Note: the PDK is modified. The flow below ran on IHP SG13G2 with a modified .lib file, in which the cells' delays, pin capacitances and power were randomly rescaled. The results are therefore not those of the original IHP SG13G2. The other PDK files (.lef, .gds, wire RC) are unchanged.

<file path="config.mk">
export PLATFORM = ihp-sg13g2
export DESIGN_NAME = branch_ctrl
export DESIGN_NICKNAME = d
export VERILOG_FILES = /design/src/rtl/branch_ctrl.sv
export SDC_FILE = /design/constraint.sdc
export NUM_CORES = 1
export LEC_CHECK = 0
export BUFFER_PORTS_ARGS = -buffer_cell sg13g2_buf_2
export CAP_MARGIN = 20
export CORE_AREA = 25 25 211 214
export DETAILED_ROUTE_END_ITERATION = 10
export DIE_AREA = 0 0 236 239
export LIB_FILES = /design/modified/sg13g2_stdcell_typ_1p20V_25C.lib
export PLACE_DENSITY = 0.86
export SLEW_MARGIN = 0
export SYNTH_ARGS = -nofsm -noshare
export SYNTH_HDL_FRONTEND = slang
export SYNTH_SLANG_ARGS = --single-unit
</file>
<file path="constraint.sdc">
create_clock -name clk -period 3.36 [get_ports clk]
set_clock_uncertainty 0.1 [all_clocks]
set_input_delay 0.672 -clock clk [delete_from_list [all_inputs] [get_ports clk]]
set_output_delay 0.672 -clock clk [all_outputs]
set_load 0.01 [all_outputs]
</file>
<file path="src/rtl/branch_ctrl.sv">
// branch_ctrl -- RISC-V conditional branch evaluator with a 3-state
// request/response FSM (IDLE -> EVAL -> RESP).
//
// Ports:
//   clk, rst                  clock, asynchronous active-low reset
//   req_valid / req_ready     request handshake (ready only in IDLE)
//   funct3                    branch type (BEQ/BNE/BLT/BGE/BLTU/BGEU)
//   rs1_data, rs2_data        compare operands
//   pc, imm                   branch PC and sign-extended offset
//   resp_valid / resp_ready   response handshake (valid only in RESP)
//   taken, target, illegal    result, held until the next result
//   br_count, taken_count     saturating statistics counters
//
// Optional feature: define BRANCH_CTRL_STATS_EN to add the statistics
// counters and their ports.
module branch_ctrl #(
  parameter int XLEN  = 32,
  parameter int CNT_W = 16
) (
  input  logic             clk,
  input  logic             rst,
  input  logic             req_valid,
  output logic             req_ready,
  input  logic [2:0]       funct3,
  input  logic [XLEN-1:0]  rs1_data,
  input  logic [XLEN-1:0]  rs2_data,
  input  logic [XLEN-1:0]  pc,
  input  logic [XLEN-1:0]  imm,
  output logic             resp_valid,
  input  logic             resp_ready,
  output logic             taken,
  output logic [XLEN-1:0]  target,
  output logic             illegal
`ifdef BRANCH_CTRL_STATS_EN
  ,
  output logic [CNT_W-1:0] br_count,
  output logic [CNT_W-1:0] taken_count
`endif
);

  typedef enum logic [1:0] {IDLE, EVAL, RESP} state_e;

  state_e          state_q;
  logic [2:0]      f3_q;
  logic [XLEN-1:0] rs1_q, rs2_q, pc_q, imm_q;
  logic            taken_q, illegal_q;
  logic [XLEN-1:0] target_q;

  logic            taken_d, illegal_d;
  logic [XLEN-1:0] target_d;
  logic            eq, lts, ltu;

  // Evaluation works only on captured operands, so the request bus is
  // free to change once the request has been accepted.
  always_comb begin
    eq        = (rs1_q == rs2_q);
    lts       = ($signed(rs1_q) < $signed(rs2_q));
    ltu       = (rs1_q < rs2_q);
    taken_d   = 1'b0;
    illegal_d = 1'b0;
    case (f3_q)
      3'b000:  taken_d = eq;
      3'b001:  taken_d = !eq;
      3'b100:  taken_d = lts;
      3'b101:  taken_d = !lts;
      3'b110:  taken_d = ltu;
      3'b111:  taken_d = !ltu;
      default: illegal_d = 1'b1;
    endcase
    // Both sums wrap modulo 2^XLEN.
    target_d = taken_d ? (pc_q + imm_q) : (pc_q + XLEN'(4));
  end

  always_ff @(posedge clk or negedge rst) begin
    if (!rst) begin
      state_q   <= IDLE;
      f3_q      <= '0;
      rs1_q     <= '0;
      rs2_q     <= '0;
      pc_q      <= '0;
      imm_q     <= '0;
      taken_q   <= 1'b0;
      illegal_q <= 1'b0;
      target_q  <= '0;
    end else begin
      case (state_q)
        IDLE: if (req_valid) begin
          f3_q    <= funct3;
          rs1_q   <= rs1_data;
          rs2_q   <= rs2_data;
          pc_q    <= pc;
          imm_q   <= imm;
          state_q <= EVAL;
        end
        EVAL: begin
          taken_q   <= taken_d;
          illegal_q <= illegal_d;
          target_q  <= target_d;
          state_q   <= RESP;
        end
        RESP: if (resp_ready) state_q <= IDLE;
        default: state_q <= IDLE;
      endcase
    end
  end

  assign req_ready  = (state_q == IDLE);
  assign resp_valid = (state_q == RESP);
  assign taken      = taken_q;
  assign target     = target_q;
  assign illegal    = illegal_q;

`ifdef BRANCH_CTRL_STATS_EN
  logic [CNT_W-1:0] br_cnt_q, tk_cnt_q;
  logic             resp_hs;

  assign resp_hs = (state_q == RESP) && resp_ready;

  // Counters stick at all-ones rather than wrapping.
  always_ff @(posedge clk or negedge rst) begin
    if (!rst) begin
      br_cnt_q <= '0;
      tk_cnt_q <= '0;
    end else if (resp_hs) begin
      if (br_cnt_q != '1) br_cnt_q <= br_cnt_q + {{(CNT_W-1){1'b0}}, 1'b1};
      if (taken_q && (tk_cnt_q != '1))
        tk_cnt_q <= tk_cnt_q + {{(CNT_W-1){1'b0}}, 1'b1};
    end
  end

  assign br_count    = br_cnt_q;
  assign taken_count = tk_cnt_q;
`endif

endmodule

</file>
<file path="ihp-sg13g2_excerpts/config.mk">
# Some lines of ihp-sg13g2/config.mk
# A value set with ?= is a default, which the design's own settings replace.
export DONT_USE_CELLS += \
sg13g2_lgcp_1 \
sg13g2_sighold \
sg13g2_slgcp_1 \
sg13g2_dfrbp_2
export MIN_ROUTING_LAYER    ?= Metal2
export MAX_ROUTING_LAYER    ?= Metal5
</file>
<file path="ihp-sg13g2_excerpts/tech.lef">
# Some lines of ihp-sg13g2/lef/sg13g2_tech.lef
LAYER Metal2
  TYPE ROUTING ;
  DIRECTION VERTICAL ;
  PITCH 0.48 ;
  WIDTH 0.20 ;
END Metal2
LAYER Metal3
  TYPE ROUTING ;
  DIRECTION HORIZONTAL ;
  PITCH 0.42 ;
  WIDTH 0.20 ;
END Metal3
LAYER Metal4
  TYPE ROUTING ;
  DIRECTION VERTICAL ;
  PITCH 0.48 ;
  WIDTH 0.20 ;
END Metal4
LAYER Metal5
  TYPE ROUTING ;
  DIRECTION HORIZONTAL ;
  PITCH 0.42 ;
  WIDTH 0.20 ;
END Metal5
# Some lines of ihp-sg13g2/lef/sg13g2_stdcell.lef
SITE CoreSite
  CLASS CORE ;
  SIZE 0.48 BY 3.78 ;
END CoreSite
</file>
<file path="ihp-sg13g2_excerpts/setRC.tcl">
# Some lines of ihp-sg13g2/setRC.tcl
# kohm/um and pF/um, for estimates until the routed wires are extracted.
set_layer_rc -layer Metal2 -resistance 2.53519E-03 -capacitance 1.69121E-04
set_layer_rc -layer Metal3 -resistance 1.54329E-03 -capacitance 1.82832E-04
set_layer_rc -layer Metal4 -resistance 6.31424E-04 -capacitance 1.66454E-04
set_layer_rc -layer Metal5 -resistance 6.84051E-04 -capacitance 8.57431E-05
set_wire_rc -signal -resistance 2.07259E-03 -capacitance 1.73072E-04
set_wire_rc -clock -resistance 2.48603E-03 -capacitance 1.44812E-04
</file>
<file path="ihp-sg13g2_excerpts/modified/cells.lib">
/* Modified .lib (not the original IHP SG13G2 values) */
/* Excerpt of the modified library that the flow read. It holds, for a selection of cell families,
   the type with the most total area after synthesis of the first run. Some cells of the worst setup
   path after layout of the first run are included. Delay tables are given for some arcs of that
   path, cut to the rows and columns near its slews and loads. Of an arc's conditions, only those
   that set its delay on the path are kept. The other tables are samples, cut to their first index
   points. Everything else is left out. */
/* /design/modified/sg13g2_stdcell_typ_1p20V_25C.lib (modified) */
library (sg13g2_stdcell_typ_1p20V_25C) {
  delay_model : table_lookup;
  capacitive_load_unit (1,pf);
  leakage_power_unit : "1pW";
  time_unit : "1ns";
  voltage_unit : "1V";
  input_threshold_pct_fall : 50;
  input_threshold_pct_rise : 50;
  nom_voltage : 1.2;
  output_threshold_pct_fall : 50;
  output_threshold_pct_rise : 50;
  slew_lower_threshold_pct_fall : 20;
  slew_lower_threshold_pct_rise : 20;
  slew_upper_threshold_pct_fall : 80;
  slew_upper_threshold_pct_rise : 80;
  power_lut_template (POWER_7x7ds1) {
    variable_1 : input_transition_time;
    variable_2 : total_output_net_capacitance;
  }
  lu_table_template (TIMING_DELAY_7x7ds1) {
    variable_1 : input_net_transition;
    variable_2 : total_output_net_capacitance;
  }
  power_lut_template (passive_POWER_7x1ds1) {
    variable_1 : input_transition_time;
  }
  cell (sg13g2_a21oi_1) {
    area : 9.072;
    cell_leakage_power : 54.949;
    pin (Y) {
      direction : "output";
      function : "!((A1*A2)+B1)";
      max_capacitance : 0.3;
    }
    pin (A1) {
      direction : "input";
      capacitance : 0.0030742;
    }
    pin (A2) {
      direction : "input";
      capacitance : 0.00311048;
    }
    pin (B1) {
      direction : "input";
      capacitance : 0.00293586;
    }
  }
  cell (sg13g2_a221oi_1) {
    area : 14.5152;
    pin (Y) {
      direction : "output";
      function : "!((A1*A2)+(B1*B2)+C1)";
      max_capacitance : 0.3;
      timing () {
        related_pin : "C1";
        timing_sense : negative_unate;
        timing_type : combinational;
        when : "(A1 * !A2 * !B1 * !B2)";
        cell_fall (TIMING_DELAY_7x7ds1) {
          index_1 ("0.0966, 0.174, 0.3294, 0.6408");
          index_2 ("0.001, 0.0234");
          values ( \
            "0.0758591, 0.186008", \
            "0.0964144, 0.238994", \
            "0.123258, 0.318921", \
            "0.15797, 0.435407" \
          );
        }
      }
    }
    pin (A1) {
      direction : "input";
      capacitance : 0.00302588;
    }
    pin (A2) {
      direction : "input";
      capacitance : 0.00306252;
    }
    pin (B1) {
      direction : "input";
      capacitance : 0.00298302;
    }
    pin (B2) {
      direction : "input";
      capacitance : 0.003081;
    }
    pin (C1) {
      direction : "input";
      capacitance : 0.00291302;
    }
  }
  cell (sg13g2_and2_1) {
    area : 9.072;
    cell_leakage_power : 71.5572;
    pin (X) {
      direction : "output";
      function : "(A*B)";
      max_capacitance : 0.3;
    }
    pin (A) {
      direction : "input";
      capacitance : 0.00261884;
    }
    pin (B) {
      direction : "input";
      capacitance : 0.0026122;
    }
  }
  cell (sg13g2_and4_1) {
    area : 14.5152;
    pin (X) {
      direction : "output";
      function : "(A*B*C*D)";
      max_capacitance : 0.3;
      timing () {
        related_pin : "D";
        timing_sense : positive_unate;
        timing_type : combinational;
        cell_fall (TIMING_DELAY_7x7ds1) {
          index_1 ("0.0186, 0.0966, 0.174");
          index_2 ("0.001, 0.0234, 0.039");
          values ( \
            "0.103453, 0.18532, 0.234128", \
            "0.158136, 0.240677, 0.289513", \
            "0.196758, 0.281287, 0.330063" \
          );
        }
      }
    }
    pin (A) {
      direction : "input";
      capacitance : 0.00244086;
    }
    pin (B) {
      direction : "input";
      capacitance : 0.00257066;
    }
    pin (C) {
      direction : "input";
      capacitance : 0.00256593;
    }
    pin (D) {
      direction : "input";
      capacitance : 0.00257412;
    }
  }
  cell (sg13g2_buf_1) {
    area : 7.2576;
    cell_leakage_power : 59.5712;
    pin (X) {
      direction : "output";
      function : "A";
      max_capacitance : 0.3;
    }
    pin (A) {
      direction : "input";
      capacitance : 0.00172018;
    }
  }
  cell (sg13g2_buf_8) {
    area : 23.5872;
    pin (X) {
      direction : "output";
      function : "A";
      max_capacitance : 2.4;
      timing () {
        related_pin : "A";
        timing_sense : positive_unate;
        timing_type : combinational;
        cell_rise (TIMING_DELAY_7x7ds1) {
          index_1 ("0.174, 0.3294");
          index_2 ("0.001, 0.1872, 0.312");
          values ( \
            "0.160855, 0.264188, 0.323517", \
            "0.209228, 0.31863, 0.377479" \
          );
        }
      }
    }
    pin (A) {
      direction : "input";
      capacitance : 0.00650999;
    }
  }
  cell (sg13g2_dfrbpq_1) {
    area : 48.9888;
    cell_leakage_power : 245.048;
    pin (Q) {
      direction : "output";
      function : "IQ";
      max_capacitance : 0.3;
      timing () {
        related_pin : "CLK";
        timing_sense : non_unate;
        timing_type : rising_edge;
        cell_fall (TIMING_DELAY_7x7ds1) {
          index_1 ("0.0186, 0.0966");
          index_2 ("0.001, 0.0234, 0.039");
          values ( \
            "0.310113, 0.420327, 0.489899", \
            "0.385707, 0.496175, 0.566022" \
          );
        }
      }
    }
    pin (CLK) {
      direction : "input";
      capacitance : 0.0026312;
      internal_power () {
        rise_power (passive_POWER_7x1ds1) {
          index_1 ("0.0186, 0.0966, 0.174");
          values ( \
            "0.0102735, 0.00991427, 0.00993882" \
          );
        }
      }
    }
    pin (D) {
      direction : "input";
      capacitance : 0.00134864;
    }
    pin (RESET_B) {
      direction : "input";
      capacitance : 0.00483233;
    }
    ff (IQ,IQN) {
      clear : "RESET_B'";
      clocked_on : "CLK";
      next_state : "D";
    }
  }
  cell (sg13g2_inv_1) {
    area : 5.4432;
    cell_leakage_power : 33.3917;
    pin (Y) {
      direction : "output";
      function : "!(A)";
      max_capacitance : 0.3;
      timing () {
        related_pin : "A";
        timing_sense : negative_unate;
        timing_type : combinational;
        cell_rise (TIMING_DELAY_7x7ds1) {
          index_1 ("0.0186, 0.0966");
          index_2 ("0.001, 0.0234, 0.039");
          values ( \
            "0.0265285, 0.109517, 0.165297", \
            "0.0513851, 0.164319, 0.222321" \
          );
        }
      }
    }
    pin (A) {
      direction : "input";
      capacitance : 0.00252336;
    }
  }
  cell (sg13g2_mux2_1) {
    area : 18.144;
    cell_leakage_power : 251.266;
    pin (X) {
      direction : "output";
      function : "(!S*A0)+(S*A1)";
      max_capacitance : 0.3;
      timing () {
        related_pin : "S";
        timing_sense : negative_unate;
        timing_type : combinational;
        when : "(A0 * !A1)";
        cell_fall (TIMING_DELAY_7x7ds1) {
          index_1 ("0.0186, 0.0966");
          index_2 ("0.001, 0.0234");
          values ( \
            "0.23979, 0.354103", \
            "0.297546, 0.411735" \
          );
        }
      }
      internal_power () {
        related_pin : "S";
        rise_power (POWER_7x7ds1) {
          index_1 ("0.0186, 0.0966");
          index_2 ("0.001, 0.0234");
          values ( \
            "0.00880447, 0.00917365", \
            "0.00871587, 0.00906633" \
          );
        }
      }
    }
    pin (A0) {
      direction : "input";
      capacitance : 0.00283616;
    }
    pin (A1) {
      direction : "input";
      capacitance : 0.0029423;
    }
    pin (S) {
      direction : "input";
      capacitance : 0.00515132;
    }
  }
  cell (sg13g2_nand2_1) {
    area : 7.2576;
    cell_leakage_power : 48.7474;
    pin (Y) {
      direction : "output";
      function : "!(A*B)";
      max_capacitance : 0.3;
    }
    pin (A) {
      direction : "input";
      capacitance : 0.00314566;
    }
    pin (B) {
      direction : "input";
      capacitance : 0.00324615;
    }
  }
  cell (sg13g2_nand3b_1) {
    area : 12.7008;
    pin (Y) {
      direction : "output";
      function : "!(!A_N*B*C)";
      max_capacitance : 0.3;
      timing () {
        related_pin : "C";
        timing_sense : negative_unate;
        timing_type : combinational;
        cell_fall (TIMING_DELAY_7x7ds1) {
          index_1 ("0.0186, 0.0966");
          index_2 ("0.001, 0.0234");
          values ( \
            "0.0680652, 0.221831", \
            "0.0963005, 0.256455" \
          );
        }
      }
    }
    pin (A_N) {
      direction : "input";
      capacitance : 0.00242259;
    }
    pin (B) {
      direction : "input";
      capacitance : 0.00324067;
    }
    pin (C) {
      direction : "input";
      capacitance : 0.00325893;
    }
  }
  cell (sg13g2_nor2_1) {
    area : 7.2576;
    cell_leakage_power : 53.071;
    pin (Y) {
      direction : "output";
      function : "!(A+B)";
      max_capacitance : 0.3;
    }
    pin (A) {
      direction : "input";
      capacitance : 0.00264539;
    }
    pin (B) {
      direction : "input";
      capacitance : 0.00253958;
    }
  }
  cell (sg13g2_nor3_2) {
    area : 16.3296;
    pin (Y) {
      direction : "output";
      function : "!(A+B+C)";
      max_capacitance : 0.6;
      timing () {
        related_pin : "C";
        timing_sense : negative_unate;
        timing_type : combinational;
        cell_rise (TIMING_DELAY_7x7ds1) {
          index_1 ("0.0186, 0.0966");
          index_2 ("0.001, 0.0468, 0.078");
          values ( \
            "0.0513907, 0.281414, 0.433742", \
            "0.0771754, 0.313951, 0.467076" \
          );
        }
      }
    }
    pin (A) {
      direction : "input";
      capacitance : 0.00501093;
    }
    pin (B) {
      direction : "input";
      capacitance : 0.00500407;
    }
    pin (C) {
      direction : "input";
      capacitance : 0.00484751;
    }
  }
  cell (sg13g2_o21ai_1) {
    area : 9.072;
    cell_leakage_power : 83.5824;
    pin (Y) {
      direction : "output";
      function : "!((A1+A2)*B1)";
      max_capacitance : 0.3;
      timing () {
        related_pin : "A1";
        timing_sense : negative_unate;
        timing_type : combinational;
        cell_rise (TIMING_DELAY_7x7ds1) {
          index_1 ("0.174, 0.3294");
          index_2 ("0.001, 0.0234");
          values ( \
            "0.169687, 0.42281", \
            "0.208868, 0.498436" \
          );
        }
      }
      internal_power () {
        related_pin : "B1";
        rise_power (POWER_7x7ds1) {
          index_1 ("0.0186, 0.0966");
          index_2 ("0.001, 0.0234, 0.039");
          values ( \
            "0.00163983, 0.00213711, 0.00212973", \
            "0.00149133, 0.00190857, 0.0019463" \
          );
        }
      }
    }
    pin (A1) {
      direction : "input";
      capacitance : 0.00333783;
    }
    pin (A2) {
      direction : "input";
      capacitance : 0.00330719;
    }
    pin (B1) {
      direction : "input";
      capacitance : 0.00317753;
    }
  }
  cell (sg13g2_or2_1) {
    area : 9.072;
    cell_leakage_power : 117.193;
    pin (X) {
      direction : "output";
      function : "(A+B)";
      max_capacitance : 0.3;
    }
    pin (A) {
      direction : "input";
      capacitance : 0.00251812;
    }
    pin (B) {
      direction : "input";
      capacitance : 0.00234306;
    }
  }
  cell (sg13g2_or4_1) {
    area : 14.5152;
    pin (X) {
      direction : "output";
      function : "(A+B+C+D)";
      max_capacitance : 0.3;
      timing () {
        related_pin : "B";
        timing_sense : positive_unate;
        timing_type : combinational;
        cell_fall (TIMING_DELAY_7x7ds1) {
          index_1 ("0.0186, 0.0966");
          index_2 ("0.001, 0.0234");
          values ( \
            "0.300999, 0.445308", \
            "0.345033, 0.489602" \
          );
        }
      }
    }
    pin (A) {
      direction : "input";
      capacitance : 0.00263961;
    }
    pin (B) {
      direction : "input";
      capacitance : 0.00254709;
    }
    pin (C) {
      direction : "input";
      capacitance : 0.00251368;
    }
    pin (D) {
      direction : "input";
      capacitance : 0.00242994;
    }
  }
  cell (sg13g2_xnor2_1) {
    area : 14.5152;
    cell_leakage_power : 93.4882;
    pin (Y) {
      direction : "output";
      function : "!(A^B)";
      max_capacitance : 0.3;
    }
    pin (A) {
      direction : "input";
      capacitance : 0.00505961;
    }
    pin (B) {
      direction : "input";
      capacitance : 0.00457948;
    }
  }
  cell (sg13g2_xor2_1) {
    area : 14.5152;
    pin (X) {
      direction : "output";
      function : "(A^B)";
      max_capacitance : 0.3;
      timing () {
        related_pin : "B";
        timing_sense : positive_unate;
        timing_type : combinational;
        when : "!A";
        cell_fall (TIMING_DELAY_7x7ds1) {
          index_1 ("0.0966, 0.174, 0.3294");
          index_2 ("0.001, 0.0234, 0.039");
          values ( \
            "0.124518, 0.193733, 0.233129", \
            "0.148111, 0.219067, 0.258935", \
            "0.181559, 0.255979, 0.295923" \
          );
        }
      }
    }
    pin (A) {
      direction : "input";
      capacitance : 0.00517074;
    }
    pin (B) {
      direction : "input";
      capacitance : 0.00462205;
    }
  }
}
</file>
(results with the modified .lib)
### The excerpt's cells in the synthesized netlist of the first run

Cells by type
* dfrbpq_1: count 167, area 8181.1 um^2
* mux2_1: count 141, area 2558.3 um^2
* o21ai_1: count 93, area 843.7 um^2
* nand2_1: count 107, area 776.6 um^2
* xnor2_1: count 41, area 595.1 um^2
* buf_1: count 64, area 464.5 um^2
* nor2_1: count 57, area 413.7 um^2
* xor2_1: count 26, area 377.4 um^2
* a21oi_1: count 33, area 299.4 um^2
* inv_1: count 49, area 266.7 um^2
* a221oi_1: count 14, area 203.2 um^2
* and2_1: count 18, area 163.3 um^2
* buf_8: count 6, area 141.5 um^2
* and4_1: count 9, area 130.6 um^2
* or2_1: count 13, area 117.9 um^2
* or4_1: count 5, area 72.6 um^2
* nor3_2: count 3, area 49.0 um^2
* nand3b_1: count 2, area 25.4 um^2
* other types (17): count 203, area 2107.8 um^2
* total: count 1051, area 17787.9 um^2

### Cell delays on the worst setup path of the routed design of the first run

Extracted parasitics: loads include the wires, and delays are computed at the effective capacitance, not at the whole load.

* path kind: reg2reg
* launch clock arrival: 0.4825 ns

Arcs
* dfrbpq_1: arc CLK->Q, transitions rise->fall, input wire delay 0.0000 ns, input slew 0.0381 ns, fanout 2, output load 0.0094 pF, arc delay 0.3704 ns
* buf_2: arc A->X, transitions fall->fall, input wire delay 0.0002 ns, input slew 0.0757 ns, fanout 2, output load 0.0126 pF, arc delay 0.1406 ns
* inv_1: arc A->Y, transitions fall->rise, input wire delay 0.0002 ns, input slew 0.0449 ns, fanout 1, output load 0.0099 pF, arc delay 0.0718 ns
* a22oi_1: arc A2->Y, transitions rise->fall, input wire delay 0.0002 ns, input slew 0.0658 ns, fanout 1, output load 0.0069 pF, arc delay 0.1403 ns
* o21ai_1: arc B1->Y, transitions fall->rise, input wire delay 0.0001 ns, input slew 0.1301 ns, fanout 2, output load 0.0148 pF, arc delay 0.1812 ns
* a221oi_1: arc C1->Y, transitions rise->fall, input wire delay 0.0003 ns, input slew 0.2671 ns, fanout 1, output load 0.0072 pF, arc delay 0.1609 ns
* o21ai_1: arc A1->Y, transitions fall->rise, input wire delay 0.0001 ns, input slew 0.1795 ns, fanout 1, output load 0.0035 pF, arc delay 0.1997 ns
* buf_2: arc A->X, transitions rise->rise, input wire delay 0.0000 ns, input slew 0.1274 ns, fanout 3, output load 0.0164 pF, arc delay 0.1730 ns
* nand3b_1: arc C->Y, transitions rise->fall, input wire delay 0.0003 ns, input slew 0.0640 ns, fanout 1, output load 0.0039 pF, arc delay 0.1047 ns
* and4_1: arc D->X, transitions fall->fall, input wire delay 0.0000 ns, input slew 0.1022 ns, fanout 1, output load 0.0046 pF, arc delay 0.1743 ns
* or4_1: arc B->X, transitions fall->fall, input wire delay 0.0000 ns, input slew 0.0402 ns, fanout 2, output load 0.0093 pF, arc delay 0.3667 ns
* and4_1: arc D->X, transitions fall->fall, input wire delay 0.0001 ns, input slew 0.1003 ns, fanout 1, output load 0.0054 pF, arc delay 0.1762 ns
* nor3_2: arc C->Y, transitions fall->rise, input wire delay 0.0000 ns, input slew 0.0441 ns, fanout 4, output load 0.0282 pF, arc delay 0.1973 ns
* buf_8: arc A->X, transitions rise->rise, input wire delay 0.0006 ns, input slew 0.2319 ns, fanout 7, output load 0.0528 pF, arc delay 0.2080 ns
* buf_16: arc A->X, transitions rise->rise, input wire delay 0.0007 ns, input slew 0.0631 ns, fanout 3, output load 0.0199 pF, arc delay 0.1104 ns
* mux2_1: arc S->X, transitions rise->fall, input wire delay 0.0002 ns, input slew 0.0286 ns, fanout 1, output load 0.0125 pF, arc delay 0.3058 ns
* xor2_1: arc B->X, transitions fall->fall, input wire delay 0.0003 ns, input slew 0.1116 ns, fanout 1, output load 0.0110 pF, arc delay 0.1601 ns
* o21ai_1: arc A2->Y, transitions fall->rise, input wire delay 0.0002 ns, input slew 0.1062 ns, fanout 1, output load 0.0040 pF, arc delay 0.1682 ns

* data arrival time: 3.8958 ns
* required time: 3.4410 ns
* slack: -0.4548 ns

(results with the modified .lib)
==> results of run 1 <==
==> state kept, by name, indices dropped and copies added, names as in the netlist <==
| signal | flops |
|---|---|
| rs2_q | 32 |
| target | 32 |
| imm_q | 32 |
| pc_q | 32 |
| illegal | 1 |
| taken | 1 |
| rs1_q | 32 |
| state_q | 2 |
| f3_q | 3 |
==> cells by family (layout without fill, tap and decap cells) <==
| kind of cell | Yosys count | count (layout) | synth area share [%] |
|---|---|---|---|
| compound gates | 167 | 167 | 9.39 |
| buf+inv | 154 | 581 | 7.08 |
| flops | 167 | 167 | 46.0 |
| mux | 141 | 141 | 14.4 |
| xor+xnor | 67 | 67 | 5.47 |
| simple gates | 355 | 355 | 17.7 |
==> final timing paths <==
path / slack [ns] / cells past startpoint / to
worst min register to register: 0.44 / 2 / target[9]$_DFFE_PN0P_
worst max-delay path: -0.45 / 17 / target[21]$_DFFE_PN0P_
min in group asynchronous: 0.74 / 2 / rs2_q[15]$_DFFE_PN0P_
max in group asynchronous: 1.61 / 4 / target[15]$_DFFE_PN0P_
worst min-delay path: 0.36 / 3 / state_q[1]$_DFFE_PN0P_
worst max register to register: -0.45 / 17 / target[21]$_DFFE_PN0P_
==> Yosys cell counts <==
cell        n  area [um2]
a21o_1     11         140
a21oi_1    33         299
a21oi_2     3        43.5
a221oi_1   14         203
a22oi_1    13         141
and2_1     18         163
and3_1      5        63.5
and4_1      9         131
and4_2      1        16.3
buf_1      64         464
buf_2      21         191
buf_4      13         189
buf_8       6         142
dfrbpq_1  167        8180
inv_1      49         267
inv_2       1        7.26
mux2_1    141        2560
nand2_1   107         777
nand2_2     2        21.8
nand2b_1   39         354
nand3_1    17         154
nand3b_1    2        25.4
nand4_1    13         142
nor2_1     57         414
nor2b_1    27         245
nor3_1     21         191
nor3_2      3        49.0
nor4_1     11         120
nor4_2      3        65.3
o21ai_1    93         844
or2_1      13         118
or3_1       2        25.4
or4_1       5        72.6
xnor2_1    41         595
xor2_1     26         377
==> per-layer routing <==
| metal | global-route usage [%] | up-vias | wire [um] |
|---|---|---|---|
| Metal5 | 0 | - | 0 |
| Metal4 | 0.717 | 0 | 3140 |
| Metal3 | 13.1 | 453 | 16400 |
| Metal2 | 25.3 | 4269 | 23100 |
| Metal1 | - | 4557 | - |
==> final cells by class <==
class | count | area, um2
fillers | 1563 | 11400
clock buffers | 56 | 1610
multi-input cells | 730 | 8500
flip-flops and latches | 167 | 8190
repair buffers | 475 | 4390
inverters | 50 | 274
==> repair_timing <==
| action | CTS | global route |
|---|---|---|
| endpoints found under the setup margin | 32 | 33 |
| pin swaps | 32 | 42 |
| gates cloned | 0 | 0 |
| gates resized for setup | 51 | 53 |
| endpoints found under the hold margin | 0 | 0 |
| setup buffers | 22 | 21 |
==> worst register-to-register path, stage by stage (launching register included) <==
cell,delay (ns)
dfrbpq_1,0.37
buf_2,0.14
inv_1,0.07
a22oi_1,0.14
o21ai_1,0.18
a221oi_1,0.16
o21ai_1,0.20
buf_2,0.17
nand3b_1,0.11
and4_1,0.17
or4_1,0.37
and4_1,0.18
nor3_2,0.20
buf_8,0.21
buf_16,0.11
mux2_1,0.31
xor2_1,0.16
o21ai_1,0.17
==> through the flow <==
step / worst slack (ns) / instance area, um2 / hold slack, ns / std cells
6_report: -0.455 / 23000 / 0.360 / 1478
5_1_grt: -0.640 / 23000 / 0.322 / 1478
4_1_cts: -0.345 / 22500 / 0.339 / 1462
3_5_place_dp: -0.352 / 20300 / 0.420 / 1384
3_3_place_gp: -0.225 / 20300 / 0.415 / 1384
2_1_floorplan: 0.00147 / 17800 / 0.456 / 1051
==> flow_metrics.py, run 1 <==
metrics = {
    "setup_path": {
        "path_cells": "buf_2 > inv_1 > a22oi_1 > o21ai_1 > a221oi_1 > o21ai_1 > buf_2 > nand3b_1 > and4_1 > or4_1 > and4_1 > nor3_2 > buf_8 > buf_16 > mux2_1 > xor2_1 > o21ai_1",
        "crit_path_start_kind": "flop",
        "timing.rr.start": "rs1_q[4]$_DFFE_PN0P_",
        "path_class": "flop to flop",
        "critical_path.max_fanout": 7,
        "crit_required_ns": 3.44,
        "cpMaxStageDelayCell": "dfrbpq_1",
        "max_stage_delay_ns": 0.37,
        "cp_num_buf_inv": 5,
        "cpMostUsedCell": "o21ai_1",
        "worst_ep_arrival_time_ns": 3.90,
        "crit_path_end_kind": "flop",
        "crit_family": "simple AND/OR/NAND/NOR gates",
        "crit_start": "rs1_q[4]$_DFFE_PN0P_",
    },
    "drt": {
        "remaining_drc_errors": 0,
        "wl_per_cell_um": 28.8,
        "first_pass_iters": 4,
        "drt-total-wl_um": 42600,
        "antenna_left": 0,
        "via_per_inst": 6.28,
        "drt_iter0_drc": 702,
        "num_vias": 9279,
    },
    "hold_path": {
        "hp-start": "resp_ready",
        "hp-class": "input pin to flop",
    },
    "global_route": {
        "grt-ovfl-total": 0,
        "grt_max_degree": 17,
        "grt_pass1_wl_um": 61800,
        "antenna_found_initial": 0,
        "grt_pass1_vias": 8806,
        "grt_usage_pct": 9.45,
    },
    "floorplanning": {
        "start_util_pct": 51.8,
        "core_um2": 34300,
        "ios": 171,
        "rows": 49,
        "tap_cells": 0,
        "dieArea_um2": 56400,
        "die_h_um": 239,
        "die_w_um": 236,
    },
    "placed_design": {
        "gp_congestion": 0.542,
        "io_buffers": 170,
        "place_hpwl_um": 31000,
    },
    "cts": {
        "numCtsBuffers": 49,
        "cts_tree": "done",
        "clkTransAtPathRegs_ns": 0.04,
        "clk_latency_ns": 0.49,
        "ctsHoldBuffers": 0,
        "htreeDepth": 5,
        "ctsRootBufferMaster": "buf_8",
        "clock_sinks": 167,
        "clock_path_buffers": 3,
    },
    "layout": {
        "drive_above_1_share_pct": 21.8,
        "fin_util_pct": 66.9,
        "fin_nets": 1608,
        "area_growth_pct": 29.0,
        "final_cell_mix": "buf_1 (262), buf_2 (193), dfrbpq_1 (160)",
        "diodes": 0,
        "final_common_cell": "buf_1",
    },
    "timing": {
        "fin_crit_sh_pct": 114,
        "slew_headroom_pct": 86.2,
        "rsz0062_at_grt": "yes",
        "finalCriticalPeriod_ns": 3.81,
        "fin_ws_ns": -0.455,
        "max_freq_mhz": 262,
        "drv_fanout": 1,
        "slew_violations": 0,
        "setup_viol": 33,
        "setup_tns_ns": -10.49,
        "worstMarginPinSlew_ns": 0.345,
        "hold_viol_final": 0,
    },
    "logic_synthesis": {
        "syn_nets": 1186,
        "syn_area_um2": 17800,
        "syn_inst": 1051,
        "synth-seq-area-share_pct": 46.0,
        "syn_area_per_cell_um2": 16.9,
        "synth_warnings": 1,
        "synth.distinct_cells": 35,
        "synth_seq_cells": 167,
    },
    "outcome": {
        "violations": "fanout limit, setup timing",
        "status": "complete, but fails checks",
    },
    "flow_run": {
        "cap_violations": 0,
    },
}
Power of run 1 is not shown: default switching activity piles up to over one toggle a cycle in this logic, so the estimate is an artifact.
==> inputs of run 2 (changes only) <==
--- a/config.mk
+++ b/config.mk
@@ -5,11 +5,12 @@
 export SDC_FILE = /design/constraint.sdc
 export NUM_CORES = 1
 export LEC_CHECK = 0
+export ABC_AREA = 1
 export BUFFER_PORTS_ARGS = -buffer_cell sg13g2_buf_2
 export CAP_MARGIN = 20
-export CORE_AREA = 25 25 211 214
+export CORE_AREA = 25 25 206 209
 export DETAILED_ROUTE_END_ITERATION = 10
-export DIE_AREA = 0 0 236 239
+export DIE_AREA = 0 0 231 234
 export LIB_FILES = /design/modified/sg13g2_stdcell_typ_1p20V_25C.lib
 export PLACE_DENSITY = 0.86
 export SLEW_MARGIN = 0
(results with the modified .lib)
==> run 2 against run 1 <==
Compared with the run above: the flow still finishes with violations (fanout limit, setup timing); die area fell by 4.2%; routed wire length rose by 14%; critical path depth rose by 21; critical path type unchanged; critical endpoint is now target[31]$_DFFE_PN0P_; largest cell class is now sequential cells; highest routed layer is now Metal5.
==> flow_metrics.py, run 2 <==
metrics = {
    "outcome": {
        "status": "complete, but fails checks",
        "violations": "fanout limit, setup timing",
    },
    "setup_path": {
        "critical_path.max_fanout": 3,
        "crit_path_start_kind": "flop",
        "max_stage_delay_ns": 0.41,
        "path_class": "flop to flop",
        "cpMaxStageDelayCell": "dfrbpq_2",
        "crit_path_end_kind": "flop",
        "cpMostUsedCell": "nor2b_1",
        "worst_ep_arrival_time_ns": 4.28,
        "r2r.worst_path.cells": 38,
        "crit_required_ns": 3.52,
    },
    "pwr": {
        "p_comb_share_pct": 47.4,
        "power_frac_seq_pct": 34.7,
        "swShare_pct": 33.3,
        "peakVddDrop_uv": 14700,
        "p_int_mw": 7.86,
        "netSwitchingPower_mw": 3.93,
        "pwr-share-clk_pct": 17.9,
        "leakage_nw": 641,
        "power_density_nw_per_um2": 507,
    },
    "global_route": {
        "grt_pass1_vias": 10400,
        "antenna_found_initial": 0,
        "grt_max_degree": 17,
        "grt_usage_pct": 11.7,
        "grt-ovfl-total": 0,
        "grt_pass1_wl_um": 73000,
    },
    "floorplanning": {
        "dieArea_um2": 54100,
        "tap_cells": 0,
        "core_um2": 32700,
        "ios": 171,
        "die_h_um": 234,
        "rows": 48,
        "die_w_um": 231,
        "start_util_pct": 51.1,
    },
    "cts": {
        "clk_latency_ns": 0.50,
        "ctsHoldBuffers": 0,
        "clock_path_buffers": 3,
        "clkTransAtPathRegs_ns": 0.05,
        "ctsRootBufferMaster": "buf_8",
        "cts_tree": "done",
        "htreeDepth": 5,
        "numCtsBuffers": 49,
        "clock_sinks": 167,
    },
    "layout": {
        "final_common_cell": "buf_1",
        "diodes": 0,
        "area_growth_pct": 38.8,
        "fin_nets": 1902,
        "final_cell_mix": "buf_1 (370), nor2_1 (289), buf_2 (196)",
        "fin_util_pct": 71.0,
        "drive_above_1_share_pct": 22.1,
    },
    "timing": {
        "setup_viol": 33,
        "slew_violations": 0,
        "fin_ws_ns": -0.769,
        "hold_viol_final": 0,
        "max_freq_mhz": 242,
        "drv_fanout": 1,
        "worstMarginPinSlew_ns": 0.374,
        "slew_headroom_pct": 85.1,
        "fin_crit_sh_pct": 123,
        "setup_tns_ns": -11.52,
        "rsz0062_at_grt": "yes",
        "finalCriticalPeriod_ns": 4.13,
    },
    "drt": {
        "first_pass_iters": 8,
        "drt-total-wl_um": 48600,
        "antenna_left": 0,
        "drt_iter0_drc": 900,
        "via_per_inst": 6.05,
        "wl_per_cell_um": 27.4,
        "remaining_drc_errors": 0,
        "num_vias": 10700,
    },
    "logic_synthesis": {
        "syn_area_per_cell_um2": 14.3,
        "syn_area_um2": 16700,
        "syn_nets": 1309,
        "synth.most_common_cell": "nor2_1",
        "synth-seq-area-share_pct": 48.9,
        "syn_inst": 1174,
        "synth_warnings": 1,
        "synth_top_area_share_pct": 48.9,
        "synth_common_cells": "nor2_1 (308), dfrbpq_1 (167), inv_1 (165)",
        "synth_seq_cells": 167,
        "synth_area_leader_cell": "dfrbpq_1",
        "synthFlopType": "dfrbpq_1",
        "ys_top_cells_by_area": "dfrbpq_1 (49%), nor2_1 (13%), a21oi_1 (7.9%), inv_1 (5.4%), mux2_1 (2.7%)",
        "synth.distinct_cells": 30,
    },
    "flow_run": {
        "cap_violations": 0,
    },
    "placed_design": {
        "io_buffers": 170,
        "gp_congestion": 0.533,
        "place_hpwl_um": 29700,
    },
    "hold_path": {
        "min_path_cells": 3,
        "hp-class": "input pin to flop",
    },
}
-- run 2: cell count changes in the layout (fill, tap and decap cells not counted), moves of 53 or more --
cell	previous run	this run
mux2_1	141	25
nor2_1	49	289
nand2_1	99	46
a21oi_1	22	139
buf_1	262	370
o21ai_1	93	36
inv_1	49	158
-- run 2: metal layers --
metal,global-route usage [%],up-vias,wire length (um)
Metal5,0,-,77
Metal4,3.22,24,6410
Metal3,15.5,767,18300
Metal2,30.2,4833,23800
Metal1,-,5101,-
-- run 2: area by class of cell --
class,count,area [um2]
clock buffer,56,1610
inverter,174,980
fill,1445,9500
timing repair buffer,584,4880
multi-input combinational,791,7590
sequential,167,8190
-- run 2: worst paths after layout --
check                                  startpoint                endpoint  slack, ns
max in group asynchronous                     rst   target[8]$_DFFE_PN0P_       1.52
min                                         pc[5]     pc_q[5]$_DFFE_PN0P_       0.35
min in group asynchronous                     rst    pc_q[29]$_DFFE_PN0P_       0.74
max                           pc_q[2]$_DFFE_PN0P_  target[31]$_DFFE_PN0P_      -0.77
min reg2reg                target[23]$_DFFE_PN0P_  target[23]$_DFFE_PN0P_       0.47
max reg2reg                   pc_q[2]$_DFFE_PN0P_  target[31]$_DFFE_PN0P_      -0.77
-- run 2: cell families after synthesis --
family | after synthesis | share of synthesized area [%]
buffers and inverters | 216 | 7.67
muxes | 25 | 2.71
AOI/OAI and AO/OA | 228 | 13.2
and+or+nand+nor | 503 | 24.5
xor gates and xnor gates | 35 | 3.03
DFF | 167 | 48.9
-- run 2: per-stage QoR --
step	worst slack [ns]	instances	area (um2)	hold WS [ns]	power (mW)
2_1_floorplan	-0.180	1174	16700	0.429	6.72
3_3_place_gp	-0.423	1513	19500	0.429	7.88
3_5_place_dp	-0.503	1513	19500	0.436	8.06
4_1_cts	-0.228	1807	23200	0.326	10.9
5_1_grt	-1.05	1772	23200	0.318	12.4
6_report	-0.769	1772	23200	0.348	11.8
-- run 2: critical path, delay by kind of cell, from the launching register on --
| kind | cells | cell delay [ns] |
|---|---|---|
| buf+inv | 2 | 0.14 |
| simple gates | 36 | 3.24 |
| flops | 1 | 0.41 |
-- run 2: what timing repair did --
item | CTS | global route
gates resized for setup | 57 | 70
setup buffers | 265 | 64
pin swaps | 36 | 58
cloned | 0 | 0
setup endpoints to repair | 33 | 33
-- run 2: power by group through the flow --
stage               Sequential (mW)  Combinational (mW)  Clock [mW]
floorplan                      3.98                2.74           0
detailed placement             4.07                3.99           0
CTS                            4.05                4.79        2.10
global route                   4.15                6.06        2.22
global placement               4.03                3.85           0
finish                         4.09                5.59        2.11
(Power assumes the default switching activity.)
